File: src/rtl/noc_route_pkg.sv
// Shared types and helpers for mesh head-flit routing: direction codes, routing modes,
// compact port numbering and saturating TTL ageing.
package noc_route_pkg;

    typedef enum logic [2:0] {
        DirLocal = 3'd0,
        DirEast  = 3'd1,
        DirNorth = 3'd2,
        DirWest  = 3'd3,
        DirSouth = 3'd4
    } dir_e;

    typedef enum logic {
        RouteXy = 1'b0,
        RouteYx = 1'b1
    } route_mode_e;

    // Coordinate field width: at least one bit even for a 2-wide dimension.
    function automatic int coord_width(input int unsigned dim);
        return (dim > 2) ? $clog2(dim) : 1;
    endfunction

    // Ports present on this router are numbered 1..k in E, N, W, S order.
    function automatic int compact_port(input dir_e dir, input int x, input int y,
                                        input int dim_x, input int dim_y);
        int has_e;
        int has_n;
        int has_w;
        int code;
        has_e = (x + 1 < dim_x) ? 1 : 0;
        has_n = (y + 1 < dim_y) ? 1 : 0;
        has_w = (x > 0) ? 1 : 0;
        case (dir)
            DirEast:  code = 1;
            DirNorth: code = has_e + 1;
            DirWest:  code = has_e + has_n + 1;
            DirSouth: code = has_e + has_n + has_w + 1;
            default:  code = 0;
        endcase
        return code;
    endfunction

    function automatic logic [31:0] ttl_age(input logic [31:0] ttl, input logic [31:0] elapsed);
        return (ttl > elapsed) ? ttl - elapsed : 32'd0;
    endfunction

endpackage

File: src/rtl/route_compute.sv
// Combinational dimension-order route decision: destination coordinates to a direction,
// flagging destinations that lie outside the mesh.
module route_compute
    import noc_route_pkg::*;
#(
    parameter int          DIM_X = 4,
    parameter int          DIM_Y = 4,
    parameter int          X     = 0,
    parameter int          Y     = 0,
    parameter int          XW    = 2,
    parameter int          YW    = 2,
    parameter route_mode_e MODE  = RouteXy
) (
    input  logic [XW-1:0] dst_x,
    input  logic [YW-1:0] dst_y,
    output dir_e          dir,
    output logic          err
);

    int   dx;
    int   dy;
    dir_e dir_x;
    dir_e dir_y;

    always_comb begin
        dx = int'(dst_x);
        dy = int'(dst_y);

        dir_x = DirLocal;
        if (dx > X) begin
            dir_x = DirEast;
        end else if (dx < X) begin
            dir_x = DirWest;
        end

        dir_y = DirLocal;
        if (dy > Y) begin
            dir_y = DirNorth;
        end else if (dy < Y) begin
            dir_y = DirSouth;
        end

        err = (dx >= DIM_X) || (dy >= DIM_Y);
        dir = DirLocal;
        if (!err) begin
            if (MODE == RouteXy) begin
                dir = (dir_x != DirLocal) ? dir_x : dir_y;
            end else begin
                dir = (dir_y != DirLocal) ? dir_y : dir_x;
            end
        end
    end

endmodule

File: src/rtl/head_flit_route_unit.sv
// Registered head-flit route unit: decodes the output-port request, ages the TTL by the
// queueing delay plus one hop, and flags expired or unroutable packets.
module head_flit_route_unit
    import noc_route_pkg::*;
#(
    parameter int unsigned DATA_WIDTH    = 32,
    parameter int unsigned DIM_X         = 4,
    parameter int unsigned DIM_Y         = 4,
    parameter int unsigned INDEX         = 0,
    parameter int unsigned REQUEST_WIDTH = 3,
    parameter int unsigned ROUTING_MODE  = 0,
    parameter int unsigned COMPACT_PORTS = 1,
    parameter int unsigned TTL_ENABLE    = 1,
    parameter int unsigned TTL_LSB       = 8,
    parameter int unsigned TTL_WIDTH     = 12
) (
    input  logic                     clk,
    input  logic                     rst,
    input  logic                     in_valid,
    output logic                     in_ready,
    input  logic [DATA_WIDTH-1:0]    in_flit,
    output logic                     out_valid,
    input  logic                     out_ready,
    output logic [REQUEST_WIDTH-1:0] out_port,
    output logic [DATA_WIDTH-1:0]    out_flit,
    output logic                     out_drop,
    output logic                     out_err
);

    localparam int XW     = coord_width(DIM_X);
    localparam int YW     = coord_width(DIM_Y);
    localparam int NODE_X = int'(INDEX % DIM_X);
    localparam int NODE_Y = int'(INDEX / DIM_X);
    localparam logic [TTL_WIDTH-1:0] WaitMax = '1;

    if (INDEX >= DIM_X * DIM_Y) begin : g_bad_index
        $error("head_flit_route_unit: INDEX lies outside the mesh");
    end
    if (REQUEST_WIDTH < 3) begin : g_bad_request_width
        $error("head_flit_route_unit: REQUEST_WIDTH must be at least 3");
    end
    if (TTL_LSB + TTL_WIDTH > DATA_WIDTH || XW + YW > DATA_WIDTH) begin : g_bad_fields
        $error("head_flit_route_unit: flit fields exceed DATA_WIDTH");
    end
    if (TTL_WIDTH < 1 || TTL_WIDTH > 31) begin : g_bad_ttl_width
        $error("head_flit_route_unit: TTL_WIDTH must be 1..31");
    end

    typedef enum logic {StEmpty, StFull} state_e;

    state_e                   state_q, state_d;
    logic [TTL_WIDTH-1:0]     wait_cnt_q, wait_cnt_d;
    logic [REQUEST_WIDTH-1:0] port_q, port_d;
    logic [DATA_WIDTH-1:0]    flit_q, flit_d;
    logic                     drop_q, drop_d;
    logic                     err_q, err_d;

    dir_e                     route_dir;
    logic                     route_err;
    logic                     accept;
    int                       port_code;
    logic [TTL_WIDTH-1:0]     ttl_new;
    logic [DATA_WIDTH-1:0]    flit_new;
    logic                     drop_new;

    route_compute #(
        .DIM_X (int'(DIM_X)),
        .DIM_Y (int'(DIM_Y)),
        .X     (NODE_X),
        .Y     (NODE_Y),
        .XW    (XW),
        .YW    (YW),
        .MODE  ((ROUTING_MODE == 1) ? RouteYx : RouteXy)
    ) u_route (
        .dst_x (in_flit[YW +: XW]),
        .dst_y (in_flit[0 +: YW]),
        .dir   (route_dir),
        .err   (route_err)
    );

    always_comb begin
        in_ready  = (state_q == StEmpty) || out_ready;
        out_valid = (state_q == StFull);
        accept    = in_valid && in_ready;

        state_d = state_q;
        unique case (state_q)
            StEmpty: if (in_valid) state_d = StFull;
            StFull:  if (out_ready && !in_valid) state_d = StEmpty;
            default: state_d = StEmpty;
        endcase

        wait_cnt_d = wait_cnt_q;
        if (accept) begin
            wait_cnt_d = '0;
        end else if (in_valid && wait_cnt_q != WaitMax) begin
            wait_cnt_d = wait_cnt_q + 1'b1;
        end
    end

    always_comb begin
        if (COMPACT_PORTS != 0) begin
            port_code = compact_port(route_dir, NODE_X, NODE_Y, int'(DIM_X), int'(DIM_Y));
        end else begin
            port_code = int'(route_dir);
        end

        // Elapsed hops: cycles spent waiting here plus the hop being taken.
        ttl_new  = TTL_WIDTH'(ttl_age(32'(in_flit[TTL_LSB +: TTL_WIDTH]),
                                      32'(wait_cnt_q) + 32'd1));
        flit_new = in_flit;
        drop_new = route_err;
        if (TTL_ENABLE != 0) begin
            flit_new[TTL_LSB +: TTL_WIDTH] = ttl_new;
            drop_new = route_err || (ttl_new == '0);
        end

        port_d = port_q;
        flit_d = flit_q;
        drop_d = drop_q;
        err_d  = err_q;
        if (accept) begin
            port_d = REQUEST_WIDTH'(port_code);
            flit_d = flit_new;
            drop_d = drop_new;
            err_d  = route_err;
        end
    end

    always_ff @(posedge clk or negedge rst) begin
        if (!rst) begin
            state_q    <= StEmpty;
            wait_cnt_q <= '0;
            port_q     <= '0;
            flit_q     <= '0;
            drop_q     <= 1'b0;
            err_q      <= 1'b0;
        end else begin
            state_q    <= state_d;
            wait_cnt_q <= wait_cnt_d;
            port_q     <= port_d;
            flit_q     <= flit_d;
            drop_q     <= drop_d;
            err_q      <= err_d;
        end
    end

    assign out_port = port_q;
    assign out_flit = flit_q;
    assign out_drop = drop_q;
    assign out_err  = err_q;

endmodule

File: config.mk
export PLATFORM = asap7
export DESIGN_NAME = head_flit_route_unit
export DESIGN_NICKNAME = d
export VERILOG_FILES = /design/src/rtl/noc_route_pkg.sv /design/src/rtl/route_compute.sv /design/src/rtl/head_flit_route_unit.sv
export SDC_FILE = /design/constraint.sdc
export NUM_CORES = 1
export LEC_CHECK = 0
export BUFFER_PORTS_ARGS = -buffer_cell BUFx4_ASAP7_75t_R
export CORE_MARGIN = 1
export CORE_UTILIZATION = 57
export CORNER = TC
export DETAILED_ROUTE_END_ITERATION = 6
export GPL_TIMING_DRIVEN = 1
export PLACE_DENSITY = 0.88
export SLEW_MARGIN = 20
export SYNTH_ARGS = -nofsm -noshare
export SYNTH_HDL_FRONTEND = slang
export SYNTH_SLANG_ARGS = --single-unit
File: constraint.sdc
# times in ps, capacitances in fF
create_clock -name clk -period 690 [get_ports clk]
set_clock_uncertainty 15 [all_clocks]
set_input_delay 138 -clock clk [delete_from_list [all_inputs] [get_ports clk]]
set_output_delay 138 -clock clk [all_outputs]
set_load 2 [all_outputs]
======== Yosys cells after proc, flatten, opt, wreduce, memory -nomap -nowiden ========
Index checks and enable logic that the tools add are counted.
storage, ports and cells
  bits in latches ......................... 0
  memories ................................ 0
  word-level logic and storage cells ...... 36
  output and inout port bits .............. 39
  memory bits (writable) .................. 0
  flip-flop bits (word level) ............. 49
  bits in read-only memories .............. 0
operators by class
  equal/unequal tests ..................... 5
  shifts and indexed selects .............. 0
  reduce and logical (&&, ||, !) cells .... 9
  bitwise operators ....................... 1
  magnitude comparators ................... 3
  add/sub/neg operators ................... 3
  div/mod/pow operators ................... 0
  multipliers ............................. 0
  mux-type cells .......................... 10
operators with widths
  operator                                                                number
  12-bit 2-to-1 mux                                                       3
  12-bit by 1-bit adder with 13-bit output (second input constant)        1
  12-bit by 13-bit > comparator with 1-bit output                         1
  12-bit by 1-bit adder with 12-bit output (second input constant)        1
  12-bit logical NOT                                                      1
  12-bit inequality test (second input constant)                          1
  12-bit subtractor                                                       1
  3-bit by 2-bit equality test with 1-bit output (second input constant)  2
  2-bit one-hot mux with 3 select lines                                   1
  2-bit by 1-bit > comparator with 1-bit output (second input constant)   2
  2-bit 2-to-1 mux                                                        2
  3-bit by 1-bit equality test with 1-bit output (second input constant)  1
  3-bit equality test (second input constant)                             1
  1-bit logical AND                                                       3
  1-bit 2-to-1 mux                                                        3
  3-bit nonzero test                                                      1
  1-bit one-hot mux with 2 select lines                                   1
  2-bit nonzero test                                                      1
  2-bit OR reduction                                                      1
  1-bit logical NOT                                                       1
  1-bit logical OR                                                        1
  1-bit NOT                                                               1

======== Longest topological paths before layout ========
Gate-level depths: netlist of run 1.
  depth in word-level cells ............... 7
  depth in mapped cells ................... 13

======== Hierarchy ========
A second synthesis of run 1 with hierarchy kept.
unflattened totals
  cells, all modules ...................... 357
  area, all modules ....................... 48.201 µm²
by module, submodules not included
  module                area each (µm²)  sequential area each (µm²)  cells an instance  instances
  head_flit_route_unit  47.545           18.575                      350                1
  route_compute         0.656            0.000                       7                  1

======== Worst setup path after synthesis of run 1 ========
No wires, ideal clock.
  kind .................................... reg-to-reg
  start point ............................. register wait_cnt_q[0]
  end point ............................... register drop_q (netlist: out_drop)
  stages on the path, launching flop included .. 13
  library setup time ...................... 18.9 ps
  buffers on the path ..................... 1
  data required time ...................... 656.1 ps
  setup slack ............................. 186.2 ps
  arrival ................................. 470.0 ps
  period minus slack after synthesis ...... 503.8 ps
  cells stage by stage .................... DFFASRHQNx1 > BUFx2 > XOR2x2 > FAx1 > FAx1 > INVx1 > OR3x1 > OA211x2 > AO221x1 > OA211x2 > OAI22x1 > AO21x1 > OA21x2
between the ends
  cells in the longest elaborated chain, start to end .. 4
ends and longest elaborated chain
  item                                                                                         line                         source
  from (decl)                                                                                  head_flit_route_unit.sv:52   logic [TTL_WIDTH-1:0] wait_cnt_q, wait_cnt_d;
  from (signal assigned)                                                                       head_flit_route_unit.sv:140  wait_cnt_q <= wait_cnt_d;
  12-bit by 1-bit adder with 13-bit output *                                                   head_flit_route_unit.sv:110  32'(wait_cnt_q) + 32'd1));
  12-bit subtractor / 12-bit by 13-bit > comparator with 1-bit output (equally long branches)  noc_route_pkg.sv:44          return (ttl > elapsed) ? ttl - elapsed : 32'd0;
  12-bit 2-to-1 mux *                                                                          noc_route_pkg.sv:44
  12-bit logical NOT *                                                                         head_flit_route_unit.sv:115  drop_new = route_err || (ttl_new == '0);
  to (signal assigned)                                                                         head_flit_route_unit.sv:143  drop_q <= drop_d;
  to (decl)                                                                                    head_flit_route_unit.sv:55   logic drop_q, drop_d;
Every way passes the cells marked *; elsewhere a longest branch is shown, timed or not.
A chain may end at the register's enable or synchronous reset.

======== Worst setup path in the final report of run 1 ========
Ends and elaborated chain as after synthesis.

==> results of run 1 <==
[sequential cells by signal, indices dropped and copies added (netlist names)]
name	count
wait_cnt_q	12
out_port	2
out_valid	1
out_flit	32
out_drop	1
[cells by family (layout without fill, tap and decap cells)]
logic type                 after synthesis  count (layout)  synth area share (%)
AOI/OAI and AO/OA                       92              92                  22.3
xor gates and xnor gates                23              23                  7.45
adders and majority gates                9               9                  2.68
buffers and inverters                   76             132                  8.78
DFF                                     48              48                  36.8
other                                    2              50                 0.177
and+or+nand+nor                        115             115                  21.9
[power by group]
group	internal (mW)	switching, mW	leakage (nW)
registers	0.0785	0.00805	8.02
logic	0.0515	0.0458	31.5
clock network	0.0137	0.0274	0.784
[worst min path at each step]
stage | start | end | slack [ps] | depth (start not counted)
final | out_flit[18] | out_flit[18] | 42 | 1
after global routing | out_flit[10] | out_flit[10] | 44 | 1
after CTS | out_flit[18] | out_flit[18] | 42 | 1
after detailed placement | out_flit[10] | out_flit[10] | 44 | 1
after global placement | out_flit[18] | out_flit[18] | 43 | 1
after floorplan | out_flit[12] | out_flit[12] | 40 | 1
[cell usage after synthesis, types with 2 or more instances]
library cell	count
OR2x2	11
MAJx2	7
OA21x2	10
XOR2x2	14
AND3x1	28
OA211x2	15
NOR2x1	11
AND4x1	2
XNOR2x2	9
OAI22x1	4
NAND2x1	18
INVx1	51
OR3x1	17
AO221x1	3
OR4x1	5
OA31x2	3
BUFx2	21
AND2x2	14
AO211x2	2
NOR3x1	3
AO21x1	29
FAx1	2
BUFx6f	4
AO32x1	4
DFFASRHQNx1	48
NAND3x1	2
AO22x1	7
OAI21x1	6
AOI211x1	2
OR5x1	2
[metrics by stage]
stage / instances / area [um^2]
finish: 537 / 59.6
global route: 537 / 59.6
CTS: 537 / 59.6
detailed placement: 529 / 58.9
global placement: 529 / 58.9
floorplan: 413 / 51.6
[worst register-to-register path: stages, from the launching register on]
cell,delay [ps]
DFFASRHQNx1,116
INVx1,41
NOR2x1,23
FAx1,33
FAx1,46
INVx1,31
OR3x1,35
OA211x2,37
AO221x1,32
OA211x2,43
OAI22x1,20
AO21x1,37
OA21x2,28
[layout make-up]
type | count | area (um^2)
fill | 424 | 25.7
timing repair buffer | 73 | 7.44
tap | 68 | 1.98
tie | 50 | 2.19
clock buffer | 6 | 0.539
sequential | 48 | 18.2
inverter | 51 | 2.23
multi-input combinational | 239 | 26.9
clock inverter | 2 | 0.175
[metal layers]
| layer | vias up | GRT usage (%) | share of wire, % |
|---|---|---|---|
| M1 | 1398 | - | - |
| M2 | 1986 | 20.7 | 34 |
| M3 | 245 | 19.6 | 49 |
| M4 | 39 | 2.54 | 13 |
| M5 | 0 | 2.20 | 3.6 |
| M6 | 0 | 0 | 0 |
| M7 | - | 0 | 0 |
==> out/metrics.cfg, run 1 <==
[status]
status = completed

[worst_setup_path]
crit_path_top_delay_cell = DFFASRHQNx1
cp-start-kind = flip-flop
r2r_slack_ps = 144
r2r_cells = 12
crit_end = out_drop
r2r_start = wait_cnt_q[0]
cp.buffers_inverters = 2
cp_max_fo = 14
timing.rr.end = out_drop
crit_family = compound AO/OA/AOI/OAI gates
cp-startpoint = wait_cnt_q[0]
path_class = flip-flop to flip-flop
cp.required_ps = 722
cp-end-kind = flip-flop
cp_num_cells = 12
arrival_ps = 578
slowest_delay_ps = 116
path_cells = INVx1 > NOR2x1 > FAx1 > FAx1 > INVx1 > OR3x1 > OA211x2 > AO221x1 > OA211x2 > OAI22x1 > AO21x1 > OA21x2

[sta]
period_minus_slack_ps = 546
drv_slew = 0
hold_slack_ps = 41.6
setup_viol_count_final = 0
grt_setup_unrepaired = false
tns_ps = 0
fin_crit_sh_pct = 79.1
slew_headroom_pct = 62.8
max_clock_freq_mhz = 1830
finalHoldViolations = 0
worst_slew_pin_slew_ps = 119
fin_ws_ps = 144

[placement]
port_buffers = 72
gp_congestion = 0.524
post-place-ws_ps = 137
hpwl_um = 728

[drt]
first_pass_iters = 4
m4_length_um = 125
vias = 3668
avgViaCountPerCell = 6.83
m3_length_um = 463
wl_per_cell_um = 1.75
first_iter_violations = 93
ant_nets = 0
drt-m2-wl_um = 317
drt-total-wl_um = 940
drc = 0

[clock_tree]
cts.reportedPaths.clkPinSlew_ps = 45
cts_resized = 0
cts_tree = built
cts_setup_buffers = 0
numCtsBuffers = 5
clockRootBuffer = BUFx2
clock-sinks = 48
cts_buffer_depth = 2
ctsHtreeMaxLevel = 2
cts_hold_buf = 0
clock_latency_ps = 57

[floorplan]
ios = 75
start_util_pct = 58.0
die_h_um = 11.3
core_area_um2 = 85.3
dieArea_um2 = 128
dieWidth_um = 11.3
rows = 34

[grt]
grt_use_total_pct = 9.23
overflow = 0
first_global_vias = 3452
grt_max_degree = 49
grt_pass1_wl_um = 1550

[yosys]
synth-main-ff-cell = DFFASRHQNx1
yosysWarnings = 1
ys_seq_area_share_pct = 36.8
syn_avg_cell_area_um2 = 0.136
synth-seq-cells = 48
synth_area_um2 = 49.5
synthCells = 365
yosysTopAreaCell = DFFASRHQNx1
netlist-cell-type-count = 41
async_reset_ff_share_pct = 100
yosys-top-cells-area = DFFASRHQNx1 37%, AO21x1 5.1%, AND3x1 4.9%, XOR2x2 4.5%, INVx1 4.5%
yosys.area.top_type_share_pct = 36.8

[job]
drv_cap = 0

[cells_and_area]
post-route-util_pct = 69.9
layout_commonest_cell = BUFx4
synthToLayoutAreaGrowth_pct = 20.4
antenna_cells = 0
drive_above_1_share_pct = 36.5
nNetsFinal = 506
final_cell_mix = 72 x BUFx4, 51 x INVx1, 48 x DFFASRHQNx1, 48 x TIEHIx1, 29 x AO21x1

[pwr]
power.density_nw_per_um2 = 3780
p_total_mw = 0.225
power.leakage_nw = 40.3
peakVddDrop_uv = 1350

[hold_path]
hp-class = flip-flop to flip-flop

Note: power is estimated with default switching activity, not from simulation.
==> run 2: changes to the inputs <==
ABC_AREA = 1   (was unset)
CORE_UTILIZATION = 51   (was 57)
PLACE_DENSITY = 0.84   (was 0.88)
clock period = 450 ps   (was 690 ps; I/O delays follow)
==> out/metrics.cfg, run 2 <==
[pwr]
power.switching_mw = 0.121
combPwrFrac_pct = 41.3
swShare_pct = 37.9
p_int_mw = 0.198
seqPwrFrac_pct = 39.0
power.leakage_nw = 38.9
power.density_nw_per_um2 = 5430
power.share.clock_pct = 19.8
peakVddDrop_uv = 1710

[cells_and_area]
nNetsFinal = 518
antenna_cells = 0
post-route-util_pct = 64.9
synthToLayoutAreaGrowth_pct = 24.9
layout_commonest_cell = INVx1
largest_reg_flops = 32
final_cell_mix = 83 x INVx1, 72 x BUFx4, 48 x DFFASRHQNx1, 48 x TIEHIx1, 38 x NAND2x1
drive_above_1_share_pct = 24.7
fin_area_um2 = 58.6

[yosys]
async_reset_ff_share_pct = 100
syn_avg_cell_area_um2 = 0.131
synth.most_common_cell = INVx1
yosysWarnings = 1
synth_common_cells = 83 x INVx1, 48 x DFFASRHQNx1, 38 x NAND2x1
synthCells = 358
synth-seq-cells = 48
ys_seq_area_share_pct = 38.8
synth_area_um2 = 46.9
synth-main-ff-cell = DFFASRHQNx1
yosys-top-cells-area = DFFASRHQNx1 39%, INVx1 7.7%, OAI21x1 7.7%, NAND2x1 7.1%, NOR2x1 6.9%
yosysTopAreaCell = DFFASRHQNx1
yosys.area.top_type_share_pct = 38.8
netlist-cell-type-count = 36

[placement]
gp_congestion = 0.522
port_buffers = 72
hpwl_um = 700
post-place-ws_ps = 18.6
place_area_um2 = 57.7

[drt]
drt-m2-wl_um = 317
m4_length_um = 70
vias = 3211
m3_length_um = 413
ant_nets = 0
first_iter_violations = 72
avgViaCountPerCell = 5.83
wl_per_cell_um = 1.50
first_pass_iters = 2
drc = 0
drt-total-wl_um = 828

[sta]
grt_setup_unrepaired = false
finalHoldViolations = 0
fin_ws_ps = 21.4
drv_slew = 0
setup_viol_count_final = 0
tns_ps = 0
worst_slew_pin_slew_ps = 136
slew_headroom_pct = 57.5
fin_crit_sh_pct = 95.2
period_minus_slack_ps = 429
max_clock_freq_mhz = 2330

[grt]
grt_pass1_wl_um = 1410
first_global_vias = 3148
globalRoutem2Util_pct = 17.3
grt-busiest-layer = M2
grt_use_total_pct = 7.82
grt_max_degree = 49
use_m4_pct = 2.32
grt_util_m3_pct = 16.4
overflow = 0

[worst_setup_path]
cp-end-kind = flip-flop
path_class = flip-flop to flip-flop
cp_max_fo = 11
cp-start-kind = flip-flop
arrival_ps = 451
cp.required_ps = 473

[clock_tree]
clock_latency_ps = 57
clock-sinks = 48
clockRootBuffer = BUFx2
cts_buffer_depth = 2
numCtsBuffers = 5
cts_tree = built
ctsHtreeMaxLevel = 2
cts_resized = 0
cts.reportedPaths.clkPinSlew_ps = 45

[job]
drv_cap = 0

[floorplan]
dieWidth_um = 11.6
ios = 75
core_area_um2 = 90.3
die_h_um = 11.6
dieArea_um2 = 134
start_util_pct = 51.9
rows = 35

[hold_path]
hp-class = input pin to asynchronous set/reset pin

[status]
status = completed

## run 2: cell count changes in the layout (fill, tap and decap cells not counted), sizes merged, moves of 6 or more
cell and change:
NAND2 +22, OA211 -14, OR2 -10, AO21 -7, INV +34, OR3 -17, AND2 -11, OA21 -9
XOR2 -6, OAI21 +25, AOI21 +18, NOR2 +32, AND3 -27
## run 2: cells by family after synthesis
kind of cell	Yosys count	share of synthesized area, %
AO/OA/AOI/OAI	89	21.2
XOR/XNOR	15	5.16
adder cells (fa/ha/maj)	4	1.43
buffers and inverters	96	10.4
flip-flops	48	38.8
other	2	0.186
AND/OR/NAND/NOR	104	22.9
## run 2: worst paths after layout
| path | start | endpoint | slack, ps | depth (start not counted) |
|---|---|---|---|---|
| setup / recovery | wait_cnt_q[1] | out_flit[18] | 21 | 12 |
| hold / removal | rst | out_flit[27] | 25 | 1 |
| setup reg to reg | wait_cnt_q[1] | out_flit[18] | 21 | 12 |
| hold reg to reg | out_flit[19] | out_flit[19] | 42 | 1 |
| max in group asynchronous | rst | wait_cnt_q[9] | 355 | 1 |
| min in group clk | in_flit[21] | out_flit[21] | 36 | 2 |
## run 2: power by group through the flow
stage	sequential, mW	combinational, mW	clock [mW]
after floorplan	0.126	0.0890	0
after global placement	0.128	0.129	0
after detailed placement	0.128	0.131	0
after CTS	0.125	0.131	0.0644
after global routing	0.125	0.138	0.0680
final	0.124	0.131	0.0629
## run 2: what timing repair did
action                                  4_1_cts  5_1_grt
hold buffers                                  0        0
endpoints found under the setup margin        0        2
setup buffers                                 0        1
endpoints found under the hold margin         0        0
## run 2: area by class of cell
class | instances | area, um^2
clock inverter | 2 | 0.175
timing repair buffer | 78 | 7.93
tap | 70 | 2.04
inverter | 85 | 3.76
sequential | 48 | 18.2
fill | 497 | 31.7
multi-input combinational | 212 | 23.8
clock buffer | 6 | 0.539
tie | 50 | 2.19
## run 2: metrics by stage
stage          hold WS [ps]  instances  power [mW]
2_1_floorplan          40.8        406       0.215
3_3_place_gp           43.1        542       0.257
4_1_cts                30.4        550       0.320
3_5_place_dp           43.9        542       0.259
5_1_grt                27.1        551       0.331
6_report               25.2        551       0.318
## run 2: metal layers
layer  vias up  part of all wire, %
M3         153                   50
M4          28                  8.5
M2        1734                   38
M6           0                    0
M7           -                    0
M1        1296                    -
M5           0                  3.1
## run 2: critical path: stages, from the launching register on
cell and delay (ps):
DFFASRHQNx1 94, XOR2x2 45, FAx1 40, FAx1 37, INVx1 20, OAI21x1 14
OAI21x1 17, INVx1 13, NOR2x1 15, OAI21x1 18, OAI21x1 26, NAND2x2 32
OAI21x1 20
==> run 3: changes to the inputs <==
CORE_UTILIZATION = 56   (was 51)
PLACE_DENSITY = 0.87   (was 0.84)
clock period = 490 ps   (was 450 ps; I/O delays follow)
==> out/metrics.cfg, run 3 (synthesized netlist as in run 2, its figures left out) <==
[cells_and_area]
largest_reg_flops = 32
regArea_um2 = 18.2
antenna_cells = 0
fin_cells = 543
synthToLayoutAreaGrowth_pct = 23.6
final_cell_mix = 83 x INVx1, 72 x BUFx4, 48 x DFFASRHQNx1, 48 x TIEHIx1, 38 x NAND2x1
post-route-util_pct = 71.3
multiInputGateArea_um2 = 23.8
fillCellCount = 437
fin_area_um2 = 58.0
layout_commonest_cell = INVx1
drive_above_1_share_pct = 24.1
nNetsFinal = 514

[drt]
first_pass_iters = 2
m4_length_um = 99
avgViaCountPerCell = 6.05
first_iter_violations = 46
wl_per_cell_um = 1.52
ant_nets = 0
m3_length_um = 401
drt-m2-wl_um = 296
vias = 3284
drc = 0
drt-total-wl_um = 823

[grt]
grt_use_total_pct = 8.44
first_global_vias = 3116
grt_pass1_wl_um = 1380
overflow = 0
grt_max_degree = 49

[clock_tree]
cts_buffer_depth = 2
cts_resized = 0
ctsHtreeMaxLevel = 2
cts_tree = built
clock_latency_ps = 60
clock-sinks = 48
cts_setup_buffers = 0
clockRootBuffer = BUFx2
numCtsBuffers = 5
cts.reportedPaths.clkPinSlew_ps = 47
cts_hold_buf = 0

[sta]
setup_viol_count_final = 0
tns_ps = 0
finalHoldViolations = 0
period_minus_slack_ps = 455
max_clock_freq_mhz = 2200
slew_headroom_pct = 58.1
worst_slew_pin_slew_ps = 134
fin_crit_sh_pct = 92.8
drv_slew = 0
hold_slack_ps = 36.5
grt_setup_unrepaired = false

[floorplan]
rows = 33
die_h_um = 11.2
dieArea_um2 = 124
core_area_um2 = 81.3
start_util_pct = 57.7
ios = 75
dieWidth_um = 11.2

[pwr]
peakVddDrop_uv = 1530
power.leakage_nw = 38.1
power.density_nw_per_um2 = 4950

[worst_setup_path]
path_cells = XOR2x2 > FAx1 > FAx1 > INVx1 > OAI21x1 > OAI21x1 > INVx1 > NOR2x1 > OAI21x1 > OAI21x1 > NAND2x2 > OAI21x1
cp_max_fo = 11
cp.required_ps = 512
slowest_delay_ps = 101
r2r_slack_ps = 35
cp_common_cell = OAI21x1
r2r_cells = 12
path_class = flip-flop to flip-flop
r2r_start = wait_cnt_q[0]
arrival_ps = 477
crit_path_top_delay_cell = DFFASRHQNx1
timing.rr.end = out_flit[12]
cp-start-kind = flip-flop
cp-end-kind = flip-flop

[hold_path]
hp-class = input pin to asynchronous set/reset pin

[placement]
hpwl_um = 681
port_buffers = 72
dp_cells = 535
place_area_um2 = 57.4
gp_congestion = 0.525

[job]
drv_cap = 0

[status]
status = completed

[run 3: cell types whose count changed in the layout (fill, tap and decap cells not counted)]
cell    before  now
BUFx3        5    2
BUFx6f       1    0
INVx3        1    2
INVx4        2    1
BUFx8        1    0
INVx6        0    1
[run 3: critical path: cells and delay by family (launching register included)]
kind / cells / cell delay, ps
adders and majority gates: 2 / 90
DFF: 1 / 101
AOI/OAI and AO/OA: 5 / 92
and+or+nand+nor: 2 / 46
buffers and inverters: 2 / 35
xor gates and xnor gates: 1 / 51
[run 3: worst max path at each step]
| stage | start | end | slack (ps) | cells after the start |
|---|---|---|---|---|
| final | wait_cnt_q[0] | out_flit[12] | 35 | 12 |
| after global routing | wait_cnt_q[0] | out_flit[12] | 19 | 12 |
| after CTS | wait_cnt_q[0] | out_flit[12] | 35 | 12 |
| after detailed placement | wait_cnt_q[0] | out_flit[12] | 42 | 12 |
| after global placement | wait_cnt_q[0] | out_flit[16] | 51 | 12 |
| after floorplan | wait_cnt_q[0] | out_flit[10] | 80 | 14 |
[run 3: per-layer routing]
metal | vias up | share of wire, % | global-route usage [%]
M2 | 1766 | 36 | 19.5
M4 | 32 | 12 | 2.51
M3 | 199 | 49 | 17.2
M6 | 0 | 0 | 0
M5 | 0 | 3.0 | 1.90
M7 | - | 0 | 0
M1 | 1287 | - | -
[run 3: final cells by class]
class	count	share of cell area, %
well taps	66	3.32
multi-input cells	212	41.0
inverters	85	6.49
repair buffers	74	13.0
clock inverters	3	0.478
tie cells	50	3.77
flip-flops and latches	48	31.4
clock buffers	5	0.628
[run 3: report_power, final]
part	switching, mW	total (mW)	leakage, nW	internal (mW)
clock	0.0410	0.0549	0.674	0.0139
combinational	0.0620	0.117	29.6	0.0554
sequential	0.0103	0.115	7.88	0.105
total	0.113	0.287	38.1	0.174
[run 3: per-stage QoR]
| stage | total power, mW | setup slack [ps] |
|---|---|---|
| after floorplan | 0.197 | 80.4 |
| after global placement | 0.234 | 50.5 |
| after detailed placement | 0.236 | 42.4 |
| after CTS | 0.289 | 35.4 |
| after global routing | 0.299 | 19.3 |
| final | 0.287 | 35.1 |
